File: src/rtl/mult8_rr_sched_if.sv
// rtl/mult8_rr_sched_if.sv - request/response bundle between requesters and the mult8 front end
//
// Purpose: groups the two operand request channels, the single product
// response channel and the busy flag of mult8_rr_sched.
//
// Signals:
//   req0_valid/req0_ready/req0_a/req0_b : requester 0 operand handshake
//   req1_valid/req1_ready/req1_a/req1_b : requester 1 operand handshake
//   rsp_valid/rsp_ready/rsp_id/rsp_prod : product response with backpressure
//   busy                                : engine not idle
//
// Modports:
//   master : requesting/consuming side (drives valids, operands, rsp_ready)
//   slave  : the mult8_rr_sched block

interface mult8_rr_sched_if #(
    parameter int WIDTH = 8
);
    logic                   req0_valid;
    logic                   req0_ready;
    logic [WIDTH-1:0]       req0_a;
    logic [WIDTH-1:0]       req0_b;

    logic                   req1_valid;
    logic                   req1_ready;
    logic [WIDTH-1:0]       req1_a;
    logic [WIDTH-1:0]       req1_b;

    logic                   rsp_valid;
    logic                   rsp_ready;
    logic                   rsp_id;
    logic [2*WIDTH-1:0]     rsp_prod;

    logic                   busy;

    modport master (
        output req0_valid, req0_a, req0_b,
        input  req0_ready,
        output req1_valid, req1_a, req1_b,
        input  req1_ready,
        output rsp_ready,
        input  rsp_valid, rsp_id, rsp_prod,
        input  busy
    );

    modport slave (
        input  req0_valid, req0_a, req0_b,
        output req0_ready,
        input  req1_valid, req1_a, req1_b,
        output req1_ready,
        input  rsp_ready,
        output rsp_valid, rsp_id, rsp_prod,
        output busy
    );
endinterface

File: src/rtl/mult8_rr_sched.sv
// rtl/mult8_rr_sched.sv - two-requester round-robin front end with shift-add multiplier engine
//
// Purpose: arbitrates two operand requesters onto one unsigned shift-add
// multiplier (one iteration per clock) and returns each product with the
// owning requester id on a single backpressured response channel.
//
// Ports:
//   clk  : system clock, rising edge
//   sig  : asynchronous active-high reset/clear
//   bus  : mult8_rr_sched_if.slave
//            req0_*/req1_* operand handshakes (ready combinational, IDLE only)
//            rsp_* product response, held stable until rsp_valid & rsp_ready
//            busy  high whenever the FSM is not IDLE
//
// Optional build macro:
//   MULT_ZERO_SKIP_EN : when defined, a request with a zero operand skips the
//                       shift iterations and goes straight to DONE with a
//                       zero product.

module mult8_rr_sched #(
    parameter int WIDTH = 8
) (
    input  logic              clk,
    input  logic              sig,
    mult8_rr_sched_if.slave   bus
);

    localparam int CW = $clog2(WIDTH + 1);

    typedef enum logic [1:0] {
        ST_IDLE  = 2'd0,
        ST_SHIFT = 2'd1,
        ST_DONE  = 2'd2
    } state_t;

    state_t                 r_state;
    state_t                 w_state_nxt;

    logic [WIDTH-1:0]       r_acc;
    logic [WIDTH-1:0]       r_q;
    logic [WIDTH-1:0]       r_m;
    logic [CW-1:0]          r_count;
    logic                   r_id;
    logic                   r_ptr;
    logic [2*WIDTH-1:0]     r_prod;

    logic                   w_idle;
    logic                   w_grant;
    logic                   w_accept;
    logic                   w_zero;
    logic                   w_last;
    logic [WIDTH-1:0]       w_sel_a;
    logic [WIDTH-1:0]       w_sel_b;
    logic [WIDTH-1:0]       w_addend;
    logic [WIDTH:0]         w_sum;

    // ------------------------------------------------------------------
    // Arbitration: a lone valid wins; on contention the requester that
    // did not win last time wins. r_ptr holds the last granted id and
    // resets to 1 so requester 0 wins the first contention.
    // ------------------------------------------------------------------
    assign w_idle   = (r_state == ST_IDLE);
    assign w_grant  = (bus.req0_valid && bus.req1_valid) ? ~r_ptr : bus.req1_valid;
    assign w_accept = w_idle && (bus.req0_valid || bus.req1_valid);

    assign bus.req0_ready = w_idle && bus.req0_valid && !w_grant;
    assign bus.req1_ready = w_idle && bus.req1_valid &&  w_grant;

    assign w_sel_a = w_grant ? bus.req1_a : bus.req0_a;
    assign w_sel_b = w_grant ? bus.req1_b : bus.req0_b;

`ifdef MULT_ZERO_SKIP_EN
    assign w_zero = (w_sel_a == '0) || (w_sel_b == '0);
`else
    assign w_zero = 1'b0;
`endif

    // ------------------------------------------------------------------
    // Shift-add iteration: the sum is one bit wider than acc so the carry
    // out of the add is shifted into acc[WIDTH-1] rather than lost.
    // ------------------------------------------------------------------
    assign w_addend = r_q[0] ? r_m : '0;
    assign w_sum    = {1'b0, r_acc} + {1'b0, w_addend};
    assign w_last   = (r_count == CW'(WIDTH - 1));

    // ------------------------------------------------------------------
    // FSM state register
    // ------------------------------------------------------------------
    always_ff @(posedge clk or posedge sig) begin
        if (sig) begin
            r_state <= ST_IDLE;
        end else begin
            r_state <= w_state_nxt;
        end
    end

    // ------------------------------------------------------------------
    // FSM next state
    // ------------------------------------------------------------------
    always_comb begin
        w_state_nxt = r_state;
        case (r_state)
            ST_IDLE: begin
                if (w_accept) begin
                    w_state_nxt = w_zero ? ST_DONE : ST_SHIFT;
                end
            end
            ST_SHIFT: begin
                if (w_last) begin
                    w_state_nxt = ST_DONE;
                end
            end
            ST_DONE: begin
                if (bus.rsp_ready) begin
                    w_state_nxt = ST_IDLE;
                end
            end
            default: begin
                w_state_nxt = ST_IDLE;
            end
        endcase
    end

    // ------------------------------------------------------------------
    // Datapath and arbitration state
    // ------------------------------------------------------------------
    always_ff @(posedge clk or posedge sig) begin
        if (sig) begin
            r_acc   <= '0;
            r_q     <= '0;
            r_m     <= '0;
            r_count <= '0;
            r_id    <= 1'b0;
            r_ptr   <= 1'b1;
            r_prod  <= '0;
        end else begin
            case (r_state)
                ST_IDLE: begin
                    if (w_accept) begin
                        // Operands are sampled only here; later changes on
                        // the request inputs have no effect.
                        r_m     <= w_sel_a;
                        r_q     <= w_sel_b;
                        r_acc   <= '0;
                        r_count <= '0;
                        r_id    <= w_grant;
                        r_ptr   <= w_grant;
                        if (w_zero) begin
                            r_prod <= '0;
                        end
                    end
                end
                ST_SHIFT: begin
                    r_acc   <= w_sum[WIDTH:1];
                    r_q     <= {w_sum[0], r_q[WIDTH-1:1]};
                    r_count <= r_count + 1'b1;
                    if (w_last) begin
                        // Product is the post-shift {acc,q} of the final iteration.
                        r_prod <= {w_sum[WIDTH:1], w_sum[0], r_q[WIDTH-1:1]};
                    end
                end
                default: begin
                end
            endcase
        end
    end

    assign bus.rsp_valid = (r_state == ST_DONE);
    assign bus.rsp_id    = r_id;
    assign bus.rsp_prod  = r_prod;
    assign bus.busy      = !w_idle;

endmodule
File: src/flat_wrapper.sv
// flat-port wrapper written by rule: the top's interface ports become plain ports
module mult8_rr_sched_flat 
#(
    parameter int WIDTH = 8
)
  (clk, sig, bus_req0_valid, bus_req0_a, bus_req0_b, bus_req0_ready, bus_req1_valid, bus_req1_a, bus_req1_b, bus_req1_ready, bus_rsp_ready, bus_rsp_valid, bus_rsp_id, bus_rsp_prod, bus_busy);
  mult8_rr_sched_if #(.WIDTH(WIDTH)) bus_i ();
  input  logic clk;
  input  logic sig;
  input wire logic [$bits(bus_i.req0_valid)-1:0] bus_req0_valid;
  input wire logic [$bits(bus_i.req0_a)-1:0] bus_req0_a;
  input wire logic [$bits(bus_i.req0_b)-1:0] bus_req0_b;
  output wire logic [$bits(bus_i.req0_ready)-1:0] bus_req0_ready;
  input wire logic [$bits(bus_i.req1_valid)-1:0] bus_req1_valid;
  input wire logic [$bits(bus_i.req1_a)-1:0] bus_req1_a;
  input wire logic [$bits(bus_i.req1_b)-1:0] bus_req1_b;
  output wire logic [$bits(bus_i.req1_ready)-1:0] bus_req1_ready;
  input wire logic [$bits(bus_i.rsp_ready)-1:0] bus_rsp_ready;
  output wire logic [$bits(bus_i.rsp_valid)-1:0] bus_rsp_valid;
  output wire logic [$bits(bus_i.rsp_id)-1:0] bus_rsp_id;
  output wire logic [$bits(bus_i.rsp_prod)-1:0] bus_rsp_prod;
  output wire logic [$bits(bus_i.busy)-1:0] bus_busy;
  assign bus_i.req0_valid = bus_req0_valid;
  assign bus_i.req0_a = bus_req0_a;
  assign bus_i.req0_b = bus_req0_b;
  assign bus_req0_ready = bus_i.req0_ready;
  assign bus_i.req1_valid = bus_req1_valid;
  assign bus_i.req1_a = bus_req1_a;
  assign bus_i.req1_b = bus_req1_b;
  assign bus_req1_ready = bus_i.req1_ready;
  assign bus_i.rsp_ready = bus_rsp_ready;
  assign bus_rsp_valid = bus_i.rsp_valid;
  assign bus_rsp_id = bus_i.rsp_id;
  assign bus_rsp_prod = bus_i.rsp_prod;
  assign bus_busy = bus_i.busy;
  mult8_rr_sched #(.WIDTH(WIDTH)) u_core (.clk(clk), .sig(sig), .bus(bus_i));
endmodule
File: config.mk
export PLATFORM = ihp-sg13g2
export DESIGN_NAME = mult8_rr_sched_flat
export DESIGN_NICKNAME = d
export VERILOG_FILES = /design/src/rtl/mult8_rr_sched_if.sv /design/src/rtl/mult8_rr_sched.sv /design/src/flat_wrapper.sv
export SDC_FILE = /design/constraint.sdc
export NUM_CORES = 1
export LEC_CHECK = 0
export ABC_AREA = 1
export BUFFER_PORTS_ARGS = -buffer_cell sg13g2_buf_4
export CORE_ASPECT_RATIO = 0.8
export CORE_MARGIN = 17
export CORE_UTILIZATION = 38
export CTS_CLUSTER_SIZE = 7
export DETAILED_ROUTE_END_ITERATION = 10
export SLEW_MARGIN = 25
export SYNTH_ARGS = -nofsm -noshare
export SYNTH_HDL_FRONTEND = slang
export SYNTH_SLANG_ARGS = --single-unit
File: constraint.sdc
create_clock -name clk -period 1.83 [get_ports clk]
set_clock_uncertainty 0.05 [all_clocks]
set_input_delay 0.183 -clock clk [delete_from_list [all_inputs] [get_ports clk]]
set_output_delay 0.183 -clock clk [all_outputs]
set_load 0.01 [all_outputs]
Word level (Yosys, flattened, before mapping). Index checks and enable logic that the tools add are counted.

$add $sub $neg: 2. $mul: 0. Divide/modulo/power cells: 0. Order comparisons: 0. Equality and inequality tests: 6. Shift operators: 0. Mux-type cells: 14. Bitwise gates (word level): 1. Reduce and logical (&&, ||, !) cells: 15.

Operator list (count): two-way mux 8 bit (5); case mux 8 bit (2 select lines) (2); adder 8 x 8 -> 9 bit (1); case mux 4 bit (2 select lines) (1); logical AND 1 bit (6); two-way mux 2 bit (3); case mux 2 bit (3 select lines) (1); AND reduction 2 bit (3); adder 4 x 1 -> 4 bit, second input constant (1); equality test 4 x 3 -> 1 bit, second input constant (1); two-way mux 4 bit (1); inequality test 2 bit, second input constant (2); AND reduction 3 bit (1); equality test 2 x 1 -> 1 bit, second input constant (1); equality test 2 bit, second input constant (1); logical NOT 1 bit (2); logical NOT 2 bit (1); inequality test 2 x 1 -> 1 bit, second input constant (1); nonzero test 2 bit (1); logical OR 1 bit (1); two-way mux 1 bit (1); inverter 1 bit (1).

Flip-flop bits (word level): 48. Bits in latches: 0. RAM bits: 0. Memory bits (read-only): 0. Input port bits: 37. Output and inout port bits: 21. Word-level logic and storage cells: 46. Memories kept: 0.

Logic depth before layout (Yosys ltp). Gate-level depths: netlist (run 1).

Word-level depth: 5. Gate-level depth with buffers: 17. Depth with buffers taken out: 16.

Worst setup path after synthesis (run 1). Ideal clock, no wire load.

Kind: register to register. From: register u_core.r_q[0]. To: register u_core.r_prod[15] (netlist: u_core.bus.rsp_prod[15]). Setup time: 118 ps. Arrival: 1169 ps. Data required time: 1662 ps. Path slack: 493 ps. Stages on the path, launching flop included: 18. Buffers on the path: 1. Period minus slack after synthesis: 1337 ps. Cells stage by stage: dfrbpq_1 > buf_8 > nand3_1 > o21ai_1 > nand2_1 > nand2_2 > nand2_2 > nand2_2 > nand2_2 > nand2_2 > nand2_2 > nand2_2 > nand2_2 > nand2_2 > nand2_2 > nand2_2 > nand2_1 > nand2_1.

Word-level cells in the longest chain between the ends: 2.

Ends and longest elaborated chain: start: declaration (RTL line mult8_rr_sched.sv:40) `logic [WIDTH-1:0] r_q;`; start signal: assignment (RTL line mult8_rr_sched.sv:143) `r_q <= w_sel_b;`; start signal: assignment (RTL line mult8_rr_sched.sv:155) `r_q <= {w_sum[0], r_q[WIDTH-1:1]};`; two-way mux 8 bit (RTL line mult8_rr_sched.sv:82) `assign w_addend = r_q[0] ? r_m : '0;`; adder 8 x 8 -> 9 bit (RTL line mult8_rr_sched.sv:83) `assign w_sum = {1'b0, r_acc} + {1'b0, w_addend};`; end signal: assignment (RTL line mult8_rr_sched.sv:159) `r_prod <= {w_sum[WIDTH:1], w_sum[0], r_q[WIDTH-1:1]};`; end: declaration (RTL line mult8_rr_sched.sv:45) `logic [2*WIDTH-1:0] r_prod;`.

Every way passes these cells. A chain may end at the register's enable or synchronous reset.

Worst setup path after layout (run 1).
From: register u_core.r_q[0]. To: register u_core.r_acc[7].

Word-level cells in the longest chain between the ends: 3.

Ends and longest elaborated chain: two-way mux 8 bit (RTL line mult8_rr_sched.sv:82); adder 8 x 8 -> 9 bit (RTL line mult8_rr_sched.sv:83); case mux 8 bit (2 select lines) (RTL line mult8_rr_sched.sv:137) `case (r_state)`; end signal: assignment (RTL line mult8_rr_sched.sv:154) `r_acc <= w_sum[WIDTH:1];`; end: declaration (RTL line mult8_rr_sched.sv:39) `logic [WIDTH-1:0] r_acc;`.

Every way passes these cells.

==> results.json, run 1 <==
{
  "place.gp.congestion": 0.511,
  "grt_first_pass_wirelength_mm": 13.6,
  "routed-wl-metal4_um": 47,
  "wl_metal3_mm": 3.94,
  "clock_tree.buffer_depth": 2,
  "die_width_um": 154,
  "clk-insertion-delay-late_ps": 230,
  "number_of_max_fanout_violations_in_the_final_report": 0,
  "syn_area_um2": 4350,
  "vias_per_cell": 5.61,
  "seq_area_frac_synth_pct": 54.0,
  "final_hold_viol_count": 0,
  "register_area_um2": 2350,
  "timing.setup.tns_ps": 0,
  "synth.ff_latch_count": 48,
  "reg2reg_depth": 17,
  "cts_setup_buffers": 0,
  "slew_headroom_pct": 86.2,
  "maxSlewViolCount": 0,
  "place.detailed.instances": 356,
  "grt_antenna_before_repair": 0,
  "ys_types": 24,
  "rsz0062_at_grt": "no",
  "syn-instance-count": 283,
  "globalRoute.totalOverflow": 0,
  "hp-class": "primary input to register",
  "depth_of_the_cts_h_tree": 3,
  "compound_cell_area_share_of_the_yosys_netlist_pct": 17.5,
  "tritoncts": "done",
  "max-vdd-ir-drop_mv": 14.1,
  "drt_drc": 0,
  "cts_resized": 0,
  "placementRows": 24,
  "nFillCells": 641,
  "first_pass_iters": 4,
  "synth.yosys.warnings": 1,
  "vias_in_the_first_global_route": 2192,
  "max_cap_violations": 0,
  "cts.reportedPaths.clkPinSlew_ps": 50,
  "postPlaceCellArea_um2": 5270,
  "yosys.area_share.simple_pct": 17.9,
  "detailedRoute.firstIterationViolations": 64,
  "antenna-diode-count": 0,
  "port_buffers": 57,
  "detail_route.wirelength.metal2_mm": 4.51,
  "antenna_violating_nets_post_route": 0,
  "setup_viol": 0,
  "synth_nets": 320,
  "synth_comb_area_leader": "simple AND/OR/NAND/NOR gates",
  "timing_worst_slew_pin_value_ps": 347,
  "netlist.area_leader.share_pct": 54.0,
  "startpoint_type": "register",
  "detail_route.wl_per_cell_um": 23.3,
  "holdBufCountCts": 0,
  "core_region_area_um2": 10800,
  "yosys-mux-area-fraction_pct": 0.833,
  "synth.top_cells.by_area": "dfrbpq_1 54%, o21ai_1 8.5%, nand2_1 7.5%",
  "multi_input_comb_area_um2": 1680,
  "setup.reg_to_reg.worst_slack_ps": 340,
  "final_layout_size_suffix_gt1_share_pct": 21.9,
  "endpoint_kind": "register",
  "grt_start_max_net_pins": 9,
  "tapcell.inserted": 0,
  "initial_core_util_pct": 40.3,
  "instances_no_fill": 365,
  "leakagePower_nw": 369,
  "holdPathStages": 3,
  "routed_wl_mm": 8.50,
  "areaGrowthSynthToFinish_pct": 24.1,
  "worstSetupPathType": "register to register",
  "clock_tree.root_cell": "buf_4",
  "synthesized_area_fraction_occupied_by_xor_and_xnor_cells_pct": 2.33,
  "io_pins": 58,
  "clock-sinks": 48,
  "worst-endpoint-required_ps": 1900,
  "worstPathMaxFanout": 7,
  "min_period_over_period_pct": 81.5,
  "cts_buffers": 9,
  "yosysTopAreaCell": "dfrbpq_1",
  "layout.cell_area.non_filler_um2": 5400,
  "run_status": "completed",
  "die_height_um": 130,
  "hpwl_reported_at_the_end_of_detailed_placement_mm": 6.85,
  "power.density_cell_area_nw_per_um2": 750,
  "total_track_usage_pct": 5.98,
  "vias": 2048,
  "total_die_area_um2": 19900,
  "nets": 404,
  "final.min_clock_period_ps": 1490,
  "achievable-frequency_mhz": 670,
  "worst-endpoint-arrival_ps": 1560,
  "post_synth.cell_area_avg_um2": 15.4
}
==> metal layers <==
metal | share of wire [%] | global-route usage [%]
Metal2 | 53 | 13.8
Metal5 | 0 | 0
Metal3 | 46 | 10.4
Metal4 | 0.55 | 0
==> cell type report <==
type                       count  share of cell area, %
multi-input combinational    185                   31.0
timing repair buffer          85                   19.1
inverter                      38                   3.96
clock buffer                   9                   2.42
sequential                    48                   43.5
==> path summary, 6_finish.rpt <==
path	start	endpoint
max	u_core.r_q[0]$_DFFE_PP0P_	u_core.r_acc[7]$_DFFE_PP0P_
max reg2reg	u_core.r_q[0]$_DFFE_PP0P_	u_core.r_acc[7]$_DFFE_PP0P_
max in group asynchronous	sig	u_core.bus.rsp_prod[1]$_DFFE_PP0P_
min	bus_req1_a[6]	u_core.r_m[6]$_DFFE_PP0P_
min in group asynchronous	sig	u_core.bus.rsp_prod[12]$_DFFE_PP0P_
min reg2reg	u_core.bus.rsp_prod[6]$_DFFE_PP0P_	u_core.bus.rsp_prod[6]$_DFFE_PP0P_
==> per-stage QoR <==
step                      power [mW]  utilization (%)  setup slack, ps  hold WS [ps]
final                           4.05             50.0              338          72.7
after global routing            4.32             50.0              163          48.6
after CTS                       4.07             50.0              346          61.2
after detailed placement        3.68             48.8              363           234
after global placement          3.64             48.8              415           233
after floorplan                 3.15                -              493           228
==> Yosys cell counts (all sizes together) <==
master   n
nand2   56
o21ai   41
nor2    16
nor2b    6
xor2     3
a21o     3
inv     38
a21oi   29
buf     12
and3     1
mux2     2
nand3   13
xnor2    4
nor3     1
dfrbpq  48
a22oi    8
nand2b   2
==> layout by cell type (no fill, tap or decap) <==
cell,n
buf_4,66
dfrbpq_1,48
nand2_1,45
o21ai_1,41
inv_1,36
a21oi_1,29
buf_1,28
nor2_1,16
nand3_1,13
nand2_2,11
a22oi_1,8
nor2b_1,5
xnor2_1,4
xor2_1,3
a21o_1,3
nand2b_1,2
mux2_1,2
inv_2,1
nor2b_2,1
inv_4,1
and3_1,1
nor3_1,1
==> critical path, stage by stage (launching register included) <==
cell	delay, ps
dfrbpq_1	210
buf_1	150
a21oi_1	110
o21ai_1	140
nand2_1	90
nand2_2	50
nand2_2	50
nand2_2	40
nand2_2	50
nand2_2	40
nand2_2	50
nand2_2	40
nand2_2	60
nand2_2	40
nand2_2	60
nand2_2	40
nand2_1	50
nand2_1	40
==> state kept, by name (all words and copies together) (netlist names) <==
register and count:
u_core.r_acc 8, u_core.r_state 2, u_core.r_ptr 1, u_core.r_count 4, u_core.bus.rsp_prod 16, u_core.r_m 8, u_core.bus.rsp_id 1, u_core.r_q 8
==> power breakdown <==
part | internal [mW] | switching (mW) | total (mW)
clock network | 0.181 | 0.222 | 0.404
logic | 0.612 | 0.769 | 1.38
registers | 2.09 | 0.180 | 2.27
total | 2.88 | 1.17 | 4.05
==> kinds of logic (layout without fill, tap and decap cells) <==
logic type | Yosys count | in the layout
compound gates | 81 | 81
xor+xnor | 7 | 7
buf+inv | 50 | 132
flops | 48 | 48
mux | 2 | 2
simple gates | 95 | 95
No activity file was read; power rests on OpenSTA's default activity.
==> run 2, diff against run 1 <==
- clock period: 1.83 -> 1.3 ns (I/O delays scaled with it)
==> run 2 against run 1 <==
The flow now finishes with violations (negative setup slack). Core utilization grew 3.3 points. Die area unchanged. Sequential cell count unchanged. Count of clock-buffer cells in the layout unchanged. Non-clock buffer count is 33 higher. Total power grew 50%. Final cell count increased by 9.0%. Sequential power grew 41%. Via count rose by 6.2%. Global-route usage grew 0.22 points. Fmax grew 6.6%. Setup slack got worse by 440 ps. Largest power group unchanged.
==> results.json, run 2 (synthesized netlist as in run 1, its figures left out) <==
{
  "run_status": "finished, violations left",
  "failed_checks": "negative setup slack",
  "core_region_area_um2": 10800,
  "depth_of_the_cts_h_tree": 3,
  "startpoint_type": "register",
  "rsz0062_at_grt": "yes",
  "timing_worst_slew_pin_value_ps": 223,
  "grt_start_max_net_pins": 9,
  "tapcell.inserted": 0,
  "worstPathMaxFanout": 6,
  "min_period_over_period_pct": 108,
  "leakagePower_nw": 352,
  "globalRoute.totalOverflow": 0,
  "slew_headroom_pct": 91.1,
  "placementRows": 24,
  "vias_per_cell": 5.46,
  "io_pins": 58,
  "nets": 437,
  "fin_total_pwr_mw": 6.08,
  "max-vdd-ir-drop_mv": 14.3,
  "drt_drc": 0,
  "clock-sinks": 48,
  "holdBufCountCts": 0,
  "largest_register_ff_count": 16,
  "detailedRoute.firstIterationViolations": 124,
  "crit_path_max_incr_delay_ps": 240,
  "critical-path-top-delay-family": "buffers and inverters",
  "total_track_usage_pct": 6.20,
  "port_buffers": 57,
  "clock_tree.root_cell": "buf_4",
  "final_hold_viol_count": 0,
  "fin_ws_ps": -99.3,
  "post_place_setup_slack_ps": -79.3,
  "final_layout_size_suffix_gt1_share_pct": 25.1,
  "routed_wl_mm": 9.01,
  "clock_tree.buffer_depth": 2,
  "worstSetupPathType": "register to register",
  "register_area_um2": 2350,
  "detail_route.wl_per_cell_um": 22.6,
  "final_core_util_pct": 53.4,
  "number_of_max_fanout_violations_in_the_final_report": 0,
  "nFillCells": 612,
  "die_height_um": 130,
  "grt_antenna_before_repair": 0,
  "cts.reportedPaths.clkPinSlew_ps": 50,
  "areaGrowthSynthToFinish_pct": 32.3,
  "place.gp.congestion": 0.514,
  "grt_first_pass_wirelength_mm": 14.2,
  "setup_viol": 9,
  "antenna_violating_nets_post_route": 0,
  "commonest_non_fill_non_tap_cells_in_the_layout": "68 x buf_4, 48 x buf_1, 47 x dfrbpq_1",
  "hpwl_reported_at_the_end_of_detailed_placement_mm": 6.85,
  "vias_in_the_first_global_route": 2294,
  "initial_core_util_pct": 40.3,
  "power.density_cell_area_nw_per_um2": 1060,
  "clk-insertion-delay-late_ps": 230,
  "fin_worst_hold_slack_ps": 18.4,
  "path_cells": "buf_8 -> a21oi_2 -> nor2b_1 -> buf_1 -> buf_1 -> buf_1 -> buf_1 -> buf_1 -> buf_1 -> buf_1 -> xor2_1 -> inv_1 -> o21ai_1",
  "critical_path_buf_inv_count": 9,
  "antenna-diode-count": 0,
  "tritoncts": "done",
  "maxSlewViolCount": 0,
  "first_pass_iters": 4,
  "die_width_um": 154,
  "crit_slowest_cell": "dfrbpq_2",
  "vias": 2175,
  "total_die_area_um2": 19900,
  "endpoint_kind": "register",
  "worst-endpoint-required_ps": 1350,
  "max_cap_violations": 0,
  "cts_buffers": 9,
  "most_frequent_standard_cell_in_the_layout_excluding_fill_and_tap_cells": "buf_4",
  "achievable-frequency_mhz": 715,
  "multi_input_comb_area_um2": 1700,
  "final.min_clock_period_ps": 1400,
  "worst-endpoint-arrival_ps": 1450,
  "path_common_cell": "buf_1",
  "hp-class": "primary input to register"
}
## run 2: changes by cell type in the layout (fill, tap and decap cells not counted), sizes merged
cell,delta
buf,+33
## run 2: final cells by class
class / instances / share of cell area (%)
clock buffers: 9 / 2.27
inverters: 38 / 3.72
multi-input cells: 185 / 29.5
flip-flops and latches: 48 / 40.8
repair buffers: 118 / 23.6
## run 2: metrics by stage
stage | area, µm² | instances | TNS (ps)
after floorplan | 4350 | 283 | -44.4
after global placement | 5400 | 367 | 0
after detailed placement | 5400 | 367 | -256
after CTS | 5730 | 401 | -11.2
after global routing | 5760 | 398 | -1510
final | 5760 | 398 | -418
## run 2: worst paths after layout
path	start	end	slack (ps)	cells past startpoint
worst max-delay path	u_core.r_q[0]$_DFFE_PP0P_	u_core.r_acc[1]$_DFFE_PP0P_	-100	13
worst min-delay path	bus_req1_a[3]	u_core.r_m[3]$_DFFE_PP0P_	20	3
worst max register to register	u_core.r_q[0]$_DFFE_PP0P_	u_core.r_acc[1]$_DFFE_PP0P_	-100	13
worst min register to register	u_core.bus.rsp_prod[9]$_DFFE_PP0P_	u_core.bus.rsp_prod[9]$_DFFE_PP0P_	240	2
max in group asynchronous	sig	u_core.bus.rsp_prod[9]$_DFFE_PP0P_	710	3
min in group asynchronous	sig	u_core.r_acc[6]$_DFFE_PP0P_	200	2
## run 2: power by group
group | switching, mW | internal [mW]
combinational | 1.19 | 1.11
clock | 0.318 | 0.255
sequential | 0.268 | 2.94
total | 1.78 | 4.30
## run 2: tightest hold or removal path: cells and delay by family
| kind | cells | cell delay [ps] |
|---|---|---|
| compound gates | 1 | 50 |
| buf+inv | 1 | 60 |
| simple gates | 1 | 30 |
## run 2: routing by layer
metal	part of all wire [%]	global-route usage [%]	routed length (µm)	vias up
Metal1	-	-	-	1193
Metal2	54	14.6	4830	959
Metal5	0	0	0	-
Metal4	0.98	0	88	0
Metal3	45	10.6	4080	23
## run 2: what timing repair did
item,in CTS,in global routing
endpoints found under the setup margin,6,15
gates resized for setup,3,11
setup buffers,25,4
pin swaps,2,12
==> run 3, diff against run 2 <==
- CORE_ASPECT_RATIO: 0.8 -> 1.75
==> run 3 against run 2 <==
The run still ends with negative setup slack unresolved. Critical path depth increased by 4. Clock power is 3% lower. Fmax increased by 4.9%. Combinational power shrank 8%. Sequential cell count did not move. Worst hold slack better by 5.4 ps. Die area increased by 1.2%. Global-route usage up 0.21 points. Cell area down 1.6%. First-iteration DRC count is 31% lower. Sequential power about the same. Critical path type unchanged. Largest cell class unchanged.
==> results.json, run 3 (synthesized netlist as in run 1, its figures left out) <==
{
  "clock_tree.root_cell": "buf_4",
  "worst-endpoint-arrival_ps": 1400,
  "core_region_area_um2": 11000,
  "min_period_over_period_pct": 103,
  "vias_in_the_first_global_route": 2225,
  "worstPathMaxFanout": 5,
  "run_status": "finished, violations left",
  "switching_share_pct": 28.9,
  "vias": 2114,
  "grt_first_pass_wirelength_mm": 14.1,
  "total_track_usage_pct": 6.40,
  "place.detailed.instances": 369,
  "path_cells": "buf_1 -> nand3_1 -> o21ai_1 -> nand2_2 -> nand2_2 -> nand2_2 -> nand2_2 -> nand2_2 -> nand2_2 -> nand2_2 -> nand2_2 -> nand2_2 -> nand2_2 -> nand2_2 -> nand2_2 -> nand2_2 -> nand2_1",
  "max_cap_violations": 0,
  "globalRoute.totalOverflow": 0,
  "routed_wl_mm": 8.82,
  "worst_hold_startpoint": "bus_req1_a[6]",
  "achievable-frequency_mhz": 750,
  "grt_util_metal2_pct": 17.0,
  "number_of_max_fanout_violations_in_the_final_report": 0,
  "reg2reg_depth": 17,
  "hpwl_reported_at_the_end_of_detailed_placement_mm": 7.07,
  "setup_viol": 4,
  "power.density_cell_area_nw_per_um2": 1040,
  "post_place_setup_slack_ps": -69.9,
  "initial_core_util_pct": 39.7,
  "vias_per_cell": 5.46,
  "die_width_um": 115,
  "timing.setup.tns_ps": -85.1,
  "detail_route.wl_per_cell_um": 22.8,
  "rsz0062_at_grt": "yes",
  "tritoncts": "done",
  "clock-sinks": 48,
  "grt_antenna_before_repair": 0,
  "final_core_util_pct": 51.7,
  "drt_drc": 0,
  "place.gp.congestion": 0.514,
  "gr-usage-metal3_pct": 9.26,
  "fin_worst_hold_slack_ps": 23.8,
  "hp-class": "primary input to register",
  "power.switching_mw": 1.70,
  "crit-reg2reg-capture": "u_core.r_acc[7]$_DFFE_PP0P_",
  "maxSlewViolCount": 0,
  "placementRows": 36,
  "power.share.combinational_pct": 36.1,
  "cts_buffers": 9,
  "crit_path_max_incr_delay_ps": 220,
  "timing.rr.start": "u_core.r_q[0]$_DFFE_PP0P_",
  "clock_tree.buffer_depth": 2,
  "areaGrowthSynthToFinish_pct": 30.2,
  "hold-path-endpoint": "u_core.r_m[6]$_DFFE_PP0P_",
  "final_layout_size_suffix_gt1_share_pct": 25.6,
  "die_height_um": 176,
  "first_pass_iters": 4,
  "tapcell.inserted": 0,
  "instances_no_fill": 387,
  "grt_busiest_layer": "Metal2",
  "endpoint_kind": "register",
  "power_report.internal_total_mw": 4.18,
  "power.clock.fraction_pct": 9.4,
  "groute.layer.metal4.usage_pct": 0,
  "worst-endpoint-required_ps": 1370,
  "grt_start_max_net_pins": 9,
  "failed_checks": "negative setup slack",
  "leakagePower_nw": 362,
  "most_frequent_standard_cell_in_the_layout_excluding_fill_and_tap_cells": "buf_4",
  "antenna-diode-count": 0,
  "slew_headroom_pct": 90.4,
  "antenna_violating_nets_post_route": 0,
  "total_die_area_um2": 20200,
  "timing_worst_slew_pin_value_ps": 241,
  "port_buffers": 57,
  "final.min_clock_period_ps": 1330,
  "fin_ws_ps": -33.5,
  "power.sequential.fraction_pct": 54.5,
  "clk-insertion-delay-late_ps": 230,
  "largest_register_ff_count": 16,
  "nets": 426,
  "depth_of_the_cts_h_tree": 3,
  "io_pins": 58,
  "holdPathStages": 3,
  "setup.reg_to_reg.worst_slack_ps": -30,
  "cts.reportedPaths.clkPinSlew_ps": 40,
  "max-vdd-ir-drop_mv": 17.5,
  "detailedRoute.firstIterationViolations": 85,
  "startpoint_type": "register",
  "crit_slowest_cell": "dfrbpq_2",
  "commonest_non_fill_non_tap_cells_in_the_layout": "66 x buf_4, 47 x dfrbpq_1, 42 x nand2_1",
  "final_hold_viol_count": 0,
  "path_common_cell": "nand2_2",
  "worstSetupPathType": "register to register"
}
==> run 3: changes by cell type in the layout (fill, tap and decap cells not counted) <==
| cell | change |
|---|---|
| nor2b_2 | -1 |
| buf_4 | -2 |
| inv_1 | -1 |
| buf_2 | +4 |
| a21oi_1 | +2 |
| nand2_1 | -1 |
| nor2b_1 | +1 |
| nand2_2 | +1 |
| buf_8 | -2 |
| inv_2 | +1 |
| dlygate4sd3_1 | +4 |
| a21oi_2 | -2 |
| buf_1 | -15 |
==> run 3: cell type report <==
| class | instances | area [µm²] |
|---|---|---|
| Clock buffer | 9 | 131 |
| Sequential cell | 48 | 2350 |
| Timing Repair Buffer | 107 | 1280 |
| Inverter | 38 | 216 |
| Multi-Input combinational cell | 185 | 1690 |
| Fill cell | 669 | 5300 |
==> run 3: through the flow <==
stage               cell area (µm²)  total power, mW
global route                   5670             6.27
detailed placement             5410             5.30
CTS                            5570             5.88
global placement               5410             5.24
finish                         5670             5.87
floorplan                      4350             4.44
==> run 3: power by group through the flow <==
| stage | logic [mW] | registers [mW] | clock network, mW |
|---|---|---|---|
| after global placement | 2.03 | 3.21 | 0 |
| after detailed placement | 2.07 | 3.22 | 0 |
| after floorplan | 1.25 | 3.19 | 0 |
| after CTS | 2.10 | 3.21 | 0.575 |
| final | 2.12 | 3.20 | 0.554 |
| after global routing | 2.40 | 3.25 | 0.622 |
==> run 3: worst max path at each step <==
| stage | slack (ps) | end | start | depth (start not counted) |
|---|---|---|---|---|
| 2_1_floorplan | -20 | u_core.bus.rsp_prod[15]$_DFFE_PP0P_ | u_core.r_q[0]$_DFFE_PP0P_ | 17 |
| 3_3_place_gp | -7 | u_core.r_acc[7]$_DFFE_PP0P_ | u_core.r_q[0]$_DFFE_PP0P_ | 17 |
| 3_5_place_dp | -70 | u_core.r_acc[7]$_DFFE_PP0P_ | u_core.r_q[0]$_DFFE_PP0P_ | 17 |
| 4_1_cts | -4 | u_core.r_acc[7]$_DFFE_PP0P_ | u_core.r_q[0]$_DFFE_PP0P_ | 16 |
| 5_1_grt | -120 | u_core.bus.rsp_prod[14]$_DFFE_PP0P_ | u_core.r_q[0]$_DFFE_PP0P_ | 16 |
| 6_report | -30 | u_core.r_acc[7]$_DFFE_PP0P_ | u_core.r_q[0]$_DFFE_PP0P_ | 17 |
==> run 3: layer usage <==
metal / up-vias / wire [µm]
Metal5: - / 0
Metal4: 0 / 166
Metal3: 27 / 3350
Metal2: 915 / 5300
Metal1: 1172 / -
==> run 3: worst max-delay path, delay by kind of cell (launching register included) <==
kind / cells / cell delay, ps
simple gates: 15 / 770
flops: 1 / 220
compound gates: 1 / 90
buf+inv: 1 / 90
==> run 3: timing repair <==
| action | in CTS | in global routing |
|---|---|---|
| pin swaps | 0 | 1 |
| setup endpoints to repair | 6 | 11 |
| gates resized for setup | 2 | 7 |
| endpoints found under the hold margin | 0 | 4 |
| setup buffers | 3 | 2 |
| gates cloned | 0 | 0 |
| hold buffers | 0 | 4 |
